[src/rtl/operand_fetch_pkg.sv]
// Shared widths and operand types for the operand fetch front end.
package operand_fetch_pkg;

   localparam int XLEN     = 32;
   localparam int IDX_W    = 5;
   localparam int REG_ZERO = 0;

   typedef struct packed {
      logic [XLEN-1:0]  value;
      logic [IDX_W-1:0] idx;
   } operand_t;

endpackage

[src/rtl/opfetch_operand.sv]
// One operand lane: pending-stage forward capture, x0 forcing, and the
// output-stage load / write-back snoop select.
module opfetch_operand #(
   parameter int XLEN  = operand_fetch_pkg::XLEN,
   parameter int IDX_W = operand_fetch_pkg::IDX_W
) (
   input  logic             clk,
   input  logic             reset,
   input  logic             p_load,
   input  logic             p_hold,
   input  logic             adv,
   input  logic             o_hold,
   input  logic [IDX_W-1:0] in_rs,
   input  logic [XLEN-1:0]  rf_data,
   input  logic [IDX_W-1:0] wb_idx,
   input  logic [XLEN-1:0]  wb_data,
   input  logic             wb_enable,
   output logic [IDX_W-1:0] rd_idx,
   output logic [XLEN-1:0]  out_val
);
   import operand_fetch_pkg::*;

   logic [IDX_W-1:0] p_rs;
   logic [IDX_W-1:0] o_idx;
   logic             p_fwd;
   logic [XLEN-1:0]  p_fwd_data;
   logic [XLEN-1:0]  p_val;
   logic             hit_rd;
   logic             hit_p;
   logic             hit_o;

   function automatic logic wb_hit(input logic             en,
                                   input logic [IDX_W-1:0] widx,
                                   input logic [IDX_W-1:0] r);
      return en && (widx == r) && (r != IDX_W'(REG_ZERO));
   endfunction

   // A held entry re-reads its own index; otherwise the new request is read.
   assign rd_idx = p_hold ? p_rs : in_rs;

   assign hit_rd = wb_hit(wb_enable, wb_idx, rd_idx);
   assign hit_p  = wb_hit(wb_enable, wb_idx, p_rs);
   assign hit_o  = wb_hit(wb_enable, wb_idx, o_idx);

   always_comb begin
      p_val = rf_data;
      if (p_rs == IDX_W'(REG_ZERO))
         p_val = '0;
      else if (p_fwd)
         p_val = p_fwd_data;
   end

   always_ff @(posedge clk) begin
      if (reset) begin
         p_rs       <= '0;
         p_fwd      <= 1'b0;
         p_fwd_data <= '0;
         o_idx      <= '0;
         out_val    <= '0;
      end else begin
         if (p_load)
            p_rs <= in_rs;
         // The file read issued at this edge cannot see a same-edge write.
         if (p_load || p_hold) begin
            p_fwd      <= hit_rd;
            p_fwd_data <= wb_data;
         end
         if (adv) begin
            o_idx   <= p_rs;
            out_val <= hit_p ? wb_data : p_val;
         end else if (o_hold && hit_o) begin
            out_val <= wb_data;
         end
      end
   end

endmodule

[src/rtl/operand_fetch.sv]
// Decode-to-execute operand fetch: two-stage pipeline with write-back snooping.
// Optional stall_cycles counter is enabled by defining OPFETCH_STALL_CNT_EN.
module operand_fetch #(
   parameter int XLEN  = operand_fetch_pkg::XLEN,
   parameter int IDX_W = operand_fetch_pkg::IDX_W,
   parameter int TAG_W = 32
) (
   input  logic             clk,
   input  logic             reset,
   input  logic             in_valid,
   output logic             in_ready,
   input  logic [IDX_W-1:0] in_rs1,
   input  logic [IDX_W-1:0] in_rs2,
   input  logic [TAG_W-1:0] in_tag,
   output logic [IDX_W-1:0] rf_read_idx_1,
   output logic [IDX_W-1:0] rf_read_idx_2,
   input  logic [XLEN-1:0]  rf_read_data_1,
   input  logic [XLEN-1:0]  rf_read_data_2,
   input  logic [IDX_W-1:0] wb_idx,
   input  logic [XLEN-1:0]  wb_data,
   input  logic             wb_enable,
   output logic             out_valid,
   input  logic             out_ready,
   output logic [XLEN-1:0]  out_rs1_val,
   output logic [XLEN-1:0]  out_rs2_val,
   output logic [TAG_W-1:0] out_tag
`ifdef OPFETCH_STALL_CNT_EN
   ,
   output logic [31:0]      stall_cycles
`endif
);
   import operand_fetch_pkg::*;

   logic             p_valid;
   logic [TAG_W-1:0] p_tag;
   logic             adv;
   logic             accept;
   logic             p_hold;
   logic             o_hold;

   assign adv      = p_valid && (!out_valid || out_ready);
   assign in_ready = !p_valid || adv;
   assign accept   = in_valid && in_ready;
   assign p_hold   = p_valid && !adv;
   assign o_hold   = out_valid && !out_ready;

   always_ff @(posedge clk) begin
      if (reset) begin
         p_valid   <= 1'b0;
         p_tag     <= '0;
         out_valid <= 1'b0;
         out_tag   <= '0;
      end else begin
         if (accept) begin
            p_valid <= 1'b1;
            p_tag   <= in_tag;
         end else if (adv) begin
            p_valid <= 1'b0;
         end
         if (adv) begin
            out_valid <= 1'b1;
            out_tag   <= p_tag;
         end else if (out_ready) begin
            out_valid <= 1'b0;
         end
      end
   end

   opfetch_operand #(.XLEN(XLEN), .IDX_W(IDX_W)) u_op1 (
      .clk       (clk),
      .reset     (reset),
      .p_load    (accept),
      .p_hold    (p_hold),
      .adv       (adv),
      .o_hold    (o_hold),
      .in_rs     (in_rs1),
      .rf_data   (rf_read_data_1),
      .wb_idx    (wb_idx),
      .wb_data   (wb_data),
      .wb_enable (wb_enable),
      .rd_idx    (rf_read_idx_1),
      .out_val   (out_rs1_val)
   );

   opfetch_operand #(.XLEN(XLEN), .IDX_W(IDX_W)) u_op2 (
      .clk       (clk),
      .reset     (reset),
      .p_load    (accept),
      .p_hold    (p_hold),
      .adv       (adv),
      .o_hold    (o_hold),
      .in_rs     (in_rs2),
      .rf_data   (rf_read_data_2),
      .wb_idx    (wb_idx),
      .wb_data   (wb_data),
      .wb_enable (wb_enable),
      .rd_idx    (rf_read_idx_2),
      .out_val   (out_rs2_val)
   );

`ifdef OPFETCH_STALL_CNT_EN
   always_ff @(posedge clk) begin
      if (reset)
         stall_cycles <= '0;
      else if (o_hold && (stall_cycles != 32'hFFFF_FFFF))
         stall_cycles <= stall_cycles + 32'd1;
   end
`endif

endmodule

[config.mk]
export PLATFORM = asap7
export DESIGN_NAME = operand_fetch
export DESIGN_NICKNAME = d
export VERILOG_FILES = /design/src/rtl/operand_fetch_pkg.sv /design/src/rtl/opfetch_operand.sv /design/src/rtl/operand_fetch.sv
export SDC_FILE = /design/constraint.sdc
export NUM_CORES = 1
export LEC_CHECK = 0
export BUFFER_PORTS_ARGS = -buffer_cell BUFx2_ASAP7_75t_R
export CAP_MARGIN = 20
export CELL_PAD_IN_SITES_DETAIL_PLACEMENT = 1
export CELL_PAD_IN_SITES_GLOBAL_PLACEMENT = 2
export CORE_MARGIN = 1.2
export CORE_UTILIZATION = 35
export CORNER = TC
export DETAILED_ROUTE_END_ITERATION = 10
export GPL_TIMING_DRIVEN = 0
export PLACE_DENSITY = 0.9
export SETUP_SLACK_MARGIN = 10.0
export SLEW_MARGIN = 30
export SYNTH_ARGS = -nofsm -noshare
export SYNTH_HDL_FRONTEND = slang
export SYNTH_SLANG_ARGS = --single-unit
[constraint.sdc]
# times in ps, capacitances in fF
create_clock -name clk -period 351 [get_ports clk]
set_input_delay 52.65 -clock clk [delete_from_list [all_inputs] [get_ports clk]]
set_output_delay 52.65 -clock clk [all_outputs]
set_load 5 [all_outputs]
==> results of run 1 <==
-- logic make-up after synthesis --
kind of cell              count (synthesis)  share of synthesized area
DFF                                     184                      0.405
buffers and inverters                   217                     0.0987
and+or+nand+nor                         288                      0.197
AOI/OAI and AO/OA                       307                      0.273
xor gates and xnor gates                 21                     0.0264
-- registers in the layout, indices dropped and copies added, names as in the netlist, 5 cells and up --
register / cells
u_op1.p_rs: 5
u_op2.out_val: 32
out_tag: 32
u_op1.out_val: 32
u_op1.p_fwd_data: 32
u_op1.o_idx: 5
p_tag: 32
u_op2.o_idx: 5
u_op2.p_rs: 5
-- Yosys cell counts (all sizes together) --
cell type	number
AND4	3
AO221	63
OR5	2
AOI221	1
NAND2	150
OAI21	10
BUF	92
AO21	70
OAI22	2
INV	125
AO32	2
OA31	3
AOI211	1
XNOR2	17
XOR2	4
OR4	14
OA21	6
AO31	1
OR3	3
AND5	4
AND2	6
OR2	2
NOR2	69
NOR3	2
AND3	33
OA211	148
DFFHQN	184
-- metrics by stage --
stage / hold WS (ps) / util / setup TNS (ps) / worst slack, ps / cell area (um2)
finish: 8.84 / 0.455 / 0 / 10.1 / 169
global route: 2.55 / 0.455 / -0.651 / -0.651 / 169
CTS: 4.85 / 0.453 / 0 / 8.39 / 168
detailed placement: 61.4 / 0.416 / 0 / 30.1 / 155
global placement: 60.7 / 0.416 / 0 / 30.9 / 155
floorplan: 50.8 / - / 0 / 63.0 / 132
-- repair_timing --
item,in CTS,in global routing
gates resized for setup,17,6
gates cloned,1,0
endpoints found under the hold margin,76,0
setup buffers,6,4
pin swaps,2,2
hold buffers,77,0
endpoints found under the setup margin,11,41
-- cell type report --
class                           count  share of cell area
Multi-Input combinational cell    616               0.390
Inverter                          125              0.0324
Timing Repair Buffer              338               0.148
Sequential cell                   184               0.318
Clock inverter                     12              0.0170
Tap cell                          142              0.0245
Buffer                             92              0.0460
Clock buffer                       20              0.0249
-- worst min-delay path: stages --
cell and delay [ps]:
BUFx2 13, BUFx2 22, NOR2x1 20
-- final timing paths --
check / start / endpoint / slack, ps / depth (start not counted)
max: out_valid / rf_read_idx_2[0] / 10 / 5
min: reset / p_valid / 9 / 3
max reg2reg: out_valid / u_op1.out_val[28] / 17 / 7
min reg2reg: u_op1.out_val[10] / u_op1.out_val[10] / 66 / 2
-- power breakdown --
part	internal, uW	switching (uW)
Combinational	165	184
Sequential	673	35.0
Clock	276	277
-- layer usage --
metal / global-route usage / wire [um] / share of wire / vias to the layer above
M3: 0.203 / 1930 / 0.47 / 810
M7: 0 / 0 / 0 / -
M1: - / - / - / 4227
M2: 0.219 / 1530 / 0.37 / 6045
M6: 0 / 0 / 0 / 0
M4: 0.0506 / 526 / 0.13 / 125
M5: 0.0249 / 151 / 0.036 / 0
==> results.txt, run 1 <==
P&R area growth vs syn -> 27.6%
Placer Congestion -> 0.555
Maxcap violations -> 0
# diodes -> 0
Final total power -> 1610 uW
Antenna viol nets, final -> 0
Crit end category -> primary output
Relative slew slack -> 0.798
Non-Filler Instances -> 1529
Via density -> 7.33
CP Max Fanout -> 5
Critical path's slowest cell -> DFFHQNx2
DIE AREA -> 477 um2
Register area share after synthesis -> 0.405
Area occupied by multi-input gates -> 65.9 um2
Vias in the first global route -> 10600
Pre-Repair DR Iteration Count -> 5
PwrDens -> 9530 nW/um2
Top Family by Delay on Critical Path -> flip-flops
RSZ-0062 raised after global routing -> yes
Total number of vias -> 11200
CP Buf/Inv Count -> 3
Ranking of synthesized cells by area -> DFFHQNx1 41%, OA211x2 13%, NAND2x1 9.9%
Synth warn -> 1
Slew Limit Fails -> 0
Commonest non-fill, non-tap cell in the layout -> BUFx2
Leading area contributor after synthesis -> DFFHQNx1
Fin crit period -> 341 ps
P_leak -> 0.141 uW
Gate Count Post-Synth -> 1017
Worst skew pair latency -> 90 ps
Final wirelength -> 4140 um
I/O Pins -> 256
Largest net degree at the start of global routing -> 19
Iter 0 DRT Violations -> 328
Number of distinct library cells after synthesis -> 38
CTS tree -> built
Clk sinks -> 184
Min-Delay Path Class -> primary input to flip-flop
WL/cell -> 2.71 um
Status -> finished clean
First-pass GRT wire length -> 6060 um
Initial Utilization -> 0.356
FMAX -> 2.93 GHz
CP cell instances -> BUFx6f > OR4x1 > OA21x2 > INVx1 > BUFx3
DRC -> 0
Peak supply drop -> 3.44 mV
CP required -> 298 ps
Mean Syn Cell Area -> 0.130 um2
Die Span Y -> 21.8 um
Fillers -> 2441
Rows -> 71
Yosys reg bits -> 184
CP arrival -> 288 ps
Post-synth top area share -> 0.405
Largest stage delay, worst path -> 80 ps
Layout Skew -> 7.14 ps
CTS Buf Count -> 17
Placed Instances -> 1409
CP Class -> flip-flop to primary output
Total congestion overflow -> 0
H-tree lvl count -> 4
Worst-Margin Slew -> 64.6 ps
FF/Latch Area -> 53.7 um2
Root Driver -> BUFx4
Clock buffer depth -> 2
# setup viols final -> 0
Fin crit share -> 0.971
Post-DP HPWL -> 3100 um
Mapped cell area -> 132 um2
Clock slew seen by the registers of the worst setup and hold paths -> 20 ps
Count of buffers from port buffering -> 250
Share of post-route cells with drive strength above 1 -> 0.466
Nets -> 1522
Most frequent cells in the layout -> 380 x BUFx2, 183 x DFFHQNx1, 149 x NAND2x1, 148 x OA211x2, 124 x INVx1
Core area -> 372 um2
Final Hold Viols -> 0
Startpoint Class -> flip-flop
GRT Total Usage -> 0.102
Die X -> 21.8 um
Net Count, Synth -> 1165
No activity file was read; power rests on OpenSTA's default activity.
==> inputs of run 2 (changes only) <==
- PLACE_DENSITY: 0.9 -> not set
- PLACE_DENSITY_LB_ADDON: not set -> 0.1
==> results.txt, run 2 (same netlist as run 1, synthesis figures left out) <==
WL/cell -> 2.73 um
GRT Total Usage -> 0.103
Via density -> 7.13
I/O Pins -> 256
Top Family by Delay on Critical Path -> flip-flops
CP Max Fanout -> 5
CP Class -> flip-flop to primary output
Clk sinks -> 184
Maxcap violations -> 0
DRC -> 0
Placer Congestion -> 0.542
Slew Limit Fails -> 0
Pre-Repair DR Iteration Count -> 4
Count of buffers from port buffering -> 250
Die Span Y -> 21.8 um
Worst skew pair latency -> 88 ps
Share of post-route cells with drive strength above 1 -> 0.465
Setup TNS -> 0 ps
Largest net degree at the start of global routing -> 17
Largest stage delay, worst path -> 75 ps
Nets -> 1520
CTS Buf Count -> 17
First-pass GRT wire length -> 6110 um
Clock buffer depth -> 2
# diodes -> 0
Layout Skew -> 6.73 ps
Crit end category -> primary output
Initial Utilization -> 0.356
# setup viols final -> 0
Final Hold Viols -> 0
Iter 0 DRT Violations -> 294
P_leak -> 0.142 uW
Antenna viol nets, final -> 0
Vias in the first global route -> 10600
Final wirelength -> 4170 um
Worst-Margin Slew -> 68.8 ps
Peak supply drop -> 3.65 mV
Core area -> 372 um2
Post-DP HPWL -> 3110 um
Final core occ -> 0.451
RSZ-0062 raised after global routing -> yes
Critical path's slowest cell -> DFFHQNx2
Die X -> 21.8 um
CP Buf/Inv Count -> 3
Fin crit share -> 0.951
Total congestion overflow -> 0
PwrDens -> 9750 nW/um2
Startpoint Class -> flip-flop
Total number of vias -> 10900
Status -> finished clean
CP cell instances -> BUFx6f > OR4x1 > OA21x2 > INVx2 > BUFx3
Fin crit period -> 334 ps
P&R area growth vs syn -> 26.7%
CTS tree -> built
Root Driver -> BUFx4
Rows -> 71
Clock slew seen by the registers of the worst setup and hold paths -> 19 ps
CP required -> 298 ps
CP arrival -> 281 ps
H-tree lvl count -> 4
FMAX -> 2.99 GHz
Relative slew slack -> 0.785
Min-Delay Path Class -> primary input to flip-flop
DIE AREA -> 477 um2
Commonest non-fill, non-tap cell in the layout -> BUFx2
Most frequent cells in the layout -> 382 x BUFx2, 183 x DFFHQNx1, 150 x NAND2x1, 148 x OA211x2, 122 x INVx1
-- run 2: where the power goes --
part | switching [uW] | internal, uW
registers | 35.0 | 675
logic | 182 | 164
clock network | 241 | 337
-- run 2: worst register-to-register path: stages (launching register included) --
cell      delay, ps
DFFHQNx2         71
BUFx3            30
NOR2x1           24
OR2x4            44
BUFx2            37
NAND2x1          38
BUFx3            37
OA211x2          36
-- run 2: timing repair --
item / in CTS / in global routing
endpoints found under the setup margin: 11 / 28
gates resized for setup: 12 / 18
setup buffers: 4 / 2
pin swaps: 2 / 3
gates cloned: 1 / 1
hold buffers: 77 / 1
endpoints found under the hold margin: 76 / 1
-- run 2: cell type report --
type	instances	area [um2]
repair buffers	336	24.8
well taps	142	4.14
flip-flops and latches	184	53.7
plain buffers	92	7.87
multi-input cells	616	65.7
clock buffers	27	5.58
inverters	125	5.51
fillers	2548	204
clock inverters	5	0.467
-- run 2: routing by layer --
layer  routed length [um]  vias to the layer above  global-route usage
M7                      0                        -                   0
M1                      -                     4227                   -
M2                   1670                     5942               0.224
M3                   1960                      563               0.205
M4                    358                      161              0.0400
M5                    183                        0              0.0343
M6                      0                        0                   0
-- run 2: worst paths after layout --
check | from | end | slack (ps) | cells past startpoint
worst max-delay path | out_valid | rf_read_idx_1[0] | 17 | 5
worst min-delay path | in_tag[11] | p_tag[11] | 12 | 3
worst max register to register | out_valid | u_op2.out_val[20] | 20 | 7
worst min register to register | u_op1.out_val[18] | u_op1.out_val[18] | 66 | 2
-- run 2: metrics by stage --
| step | power, uW | std cells | hold slack (ps) | area (um2) | worst slack (ps) |
|---|---|---|---|---|---|
| after floorplan | 962 | 1017 | 50.8 | 132 | 63.0 |
| after global placement | 1060 | 1409 | 61.1 | 155 | 19.9 |
| after detailed placement | 1060 | 1409 | 60.1 | 155 | 22.3 |
| after CTS | 1640 | 1523 | 1.07 | 167 | 4.18 |
| after global routing | 1680 | 1527 | 3.72 | 168 | 3.62 |
| final | 1630 | 1527 | 11.6 | 168 | 17.0 |
==> inputs of run 3 (changes only) <==
- ABC_AREA: not set -> 1
==> results.txt, run 3 <==
Status -> complete, but fails checks
Failing checks -> negative setup slack
Clock power share -> 0.339
Switching power -> 549 uW
Fraction of registers with async set/reset -> 0
Total number of vias -> 12600
Setup slack, reg-to-reg -> 21 ps
Core area -> 428 um2
Rows -> 76
CTS tree -> built
Total congestion overflow -> 0
CP Class -> flip-flop to primary output
Initial Utilization -> 0.358
CP Max Fanout -> 8
Final WS setup -> -0.0532 ps
Iter 0 DRT Violations -> 144
Gate power share -> 0.256
Gate Count Post-Synth -> 1259
Register area share after synthesis -> 0.351
Cell with the most instances after synthesis -> NAND2x1
Synth warn -> 1
Ranking of synthesized cells by area -> DFFHQNx1 35%, NAND2x1 11%, AOI21x1 9.3%
P_leak -> 0.168 uW
Most frequent cells in the layout -> 450 x BUFx2, 184 x DFFHQNx1, 181 x NAND2x1, 156 x INVx1, 122 x AOI21x1
FF/Latch Area -> 53.7 um2
Worst skew pair latency -> 93 ps
# setup viols final -> 1
Mapped cell area -> 153 um2
Share of post-route cells with drive strength above 1 -> 0.433
DRC -> 0
Clock buffer depth -> 2
Largest net degree at the start of global routing -> 17
WL/cell -> 2.59 um
H-tree lvl count -> 4
Antenna viol nets, final -> 0
Seq pwr share -> 0.404
Fillers -> 2978
Fin crit period -> 351 ps
Non-Filler Instances -> 1868
Die X -> 23.3 um
PwrDens -> 8820 nW/um2
DIE AREA -> 543 um2
Startpoint Class -> flip-flop
Synth cell count leaders -> 185 x NAND2x1, 184 x DFFHQNx1, 156 x INVx1
First-pass GRT wire length -> 6940 um
Clock slew seen by the registers of the worst setup and hold paths -> 20 ps
Layout Skew -> 6.75 ps
Post-synth top flop -> DFFHQNx1
CP cell instances -> NOR2x2 > BUFx6f > AOI21x1 > INVx1 > NAND2x1 > INVx1 > BUFx3
Nets -> 1851
Switching share of power -> 0.316
Net Count, Synth -> 1407
FMAX -> 2.85 GHz
Placed Instances -> 1660
Vias in the first global route -> 12100
Count of buffers from port buffering -> 249
Leading area contributor after synthesis -> DFFHQNx1
Area occupied by multi-input gates -> 85.2 um2
Final Hold Viols -> 0
I/O Pins -> 256
Crit end category -> primary output
Maxcap violations -> 0
Min-Delay Path Class -> primary input to flip-flop
RSZ-0062 raised after global routing -> yes
Peak supply drop -> 3.40 mV
Slew Limit Fails -> 0
Worst-Margin Slew -> 89.9 ps
Commonest non-fill, non-tap cell in the layout -> BUFx2
Post-synth top area share -> 0.351
Post-DP HPWL -> 3650 um
Root Driver -> BUFx4
Via density -> 6.75
Placer Congestion -> 0.568
Final core occ -> 0.461
Fin crit share -> 1.00
CP required -> 298 ps
Pre-Repair DR Iteration Count -> 4
CP Buf/Inv Count -> 4
Yosys reg bits -> 184
Final wirelength -> 4830 um
CP arrival -> 298 ps
Critical path's most frequent cell -> INVx1
Largest stage delay, worst path -> 64 ps
Critical path's slowest cell -> DFFHQNx1
Hold slack -> 5.83 ps
Clk sinks -> 184
Relative slew slack -> 0.719
Cell Int Power -> 1190 uW
Mean Syn Cell Area -> 0.122 um2
P&R area growth vs syn -> 28.8%
GRT Total Usage -> 0.107
# diodes -> 0
Top Family by Delay on Critical Path -> buffers and inverters
Number of distinct library cells after synthesis -> 29
CTS Buf Count -> 17
Die Span Y -> 23.3 um
-- run 3: cell count changes in the layout (fill, tap and decap cells not counted), moves of 8 or more --
cell,change
OA211x2,-90
OR4x1,-13
OAI21x1,+98
AND3x1,-31
NAND3x1,+16
BUFx2,+68
NOR2x1,+42
AOI21x1,+122
OA21x2,+78
AND2x2,+18
BUFx3,+8
NAND2x1,+31
INVx1,+34
AO221x1,-55
-- run 3: cell families after synthesis --
kind of cell	Yosys count	share of synthesized area
compound gates	458	0.328
simple gates	346	0.209
buf+inv	257	0.0972
flops	184	0.351
xor+xnor	14	0.0152
-- run 3: timing repair --
item	4_1_cts	5_1_grt
hold endpoints to repair	130	33
hold buffers	119	31
pin swaps	5	7
setup endpoints to repair	11	56
setup buffers	15	11
resized for setup	32	20
-- run 3: final timing paths --
path,startpoint,end,depth (start not counted)
min,wb_data[23],u_op2.out_val[23],4
min reg2reg,out_tag[29],out_tag[29],1
max reg2reg,out_valid,u_op2.out_val[27],11
max,out_valid,rf_read_idx_2[2],7
-- run 3: layout make-up --
cell class              instances  area share
multi-input cells             818       0.432
inverters                     163      0.0371
flip-flops and latches        184       0.272
clock inverters                 7     0.00496
clock buffers                  25      0.0268
well taps                     152      0.0225
plain buffers                  94      0.0417
repair buffers                425       0.162
-- run 3: worst reg2reg max path, delay by kind of cell, from the launching register on --
kind                   cells  stage delay (ps)
AND/OR/NAND/NOR            5              115
flip-flops                 1               64
buffers and inverters      4              103
AO/OA/AOI/OAI              2               33
-- run 3: power by group through the flow --
stage	combinational [uW]	clock, uW	sequential [uW]
after global placement	408	0	725
after floorplan	305	0	721
after global routing	469	617	705
final	446	590	703
after CTS	440	597	704
after detailed placement	410	0	725
-- run 3: metal layers --
metal | wire length [um] | track usage | vias to the layer above
M1 | - | - | 4965
M2 | 1890 | 0.226 | 6936
M3 | 2420 | 0.224 | 533
M4 | 320 | 0.0343 | 178
M5 | 197 | 0.0338 | 0
M6 | 0 | 0 | 0
M7 | 0 | 0 | -
-- run 3: metrics by stage --
step | instance area [um2] | worst slack [ps] | power [uW] | setup TNS (ps)
CTS | 193 | -4.80 | 1740 | -14.8
floorplan | 153 | 73.0 | 1030 | 0
global route | 197 | -17.4 | 1790 | -136
detailed placement | 176 | 15.9 | 1140 | 0
global placement | 176 | 15.7 | 1130 | 0
finish | 197 | -0.0532 | 1740 | -0.0532
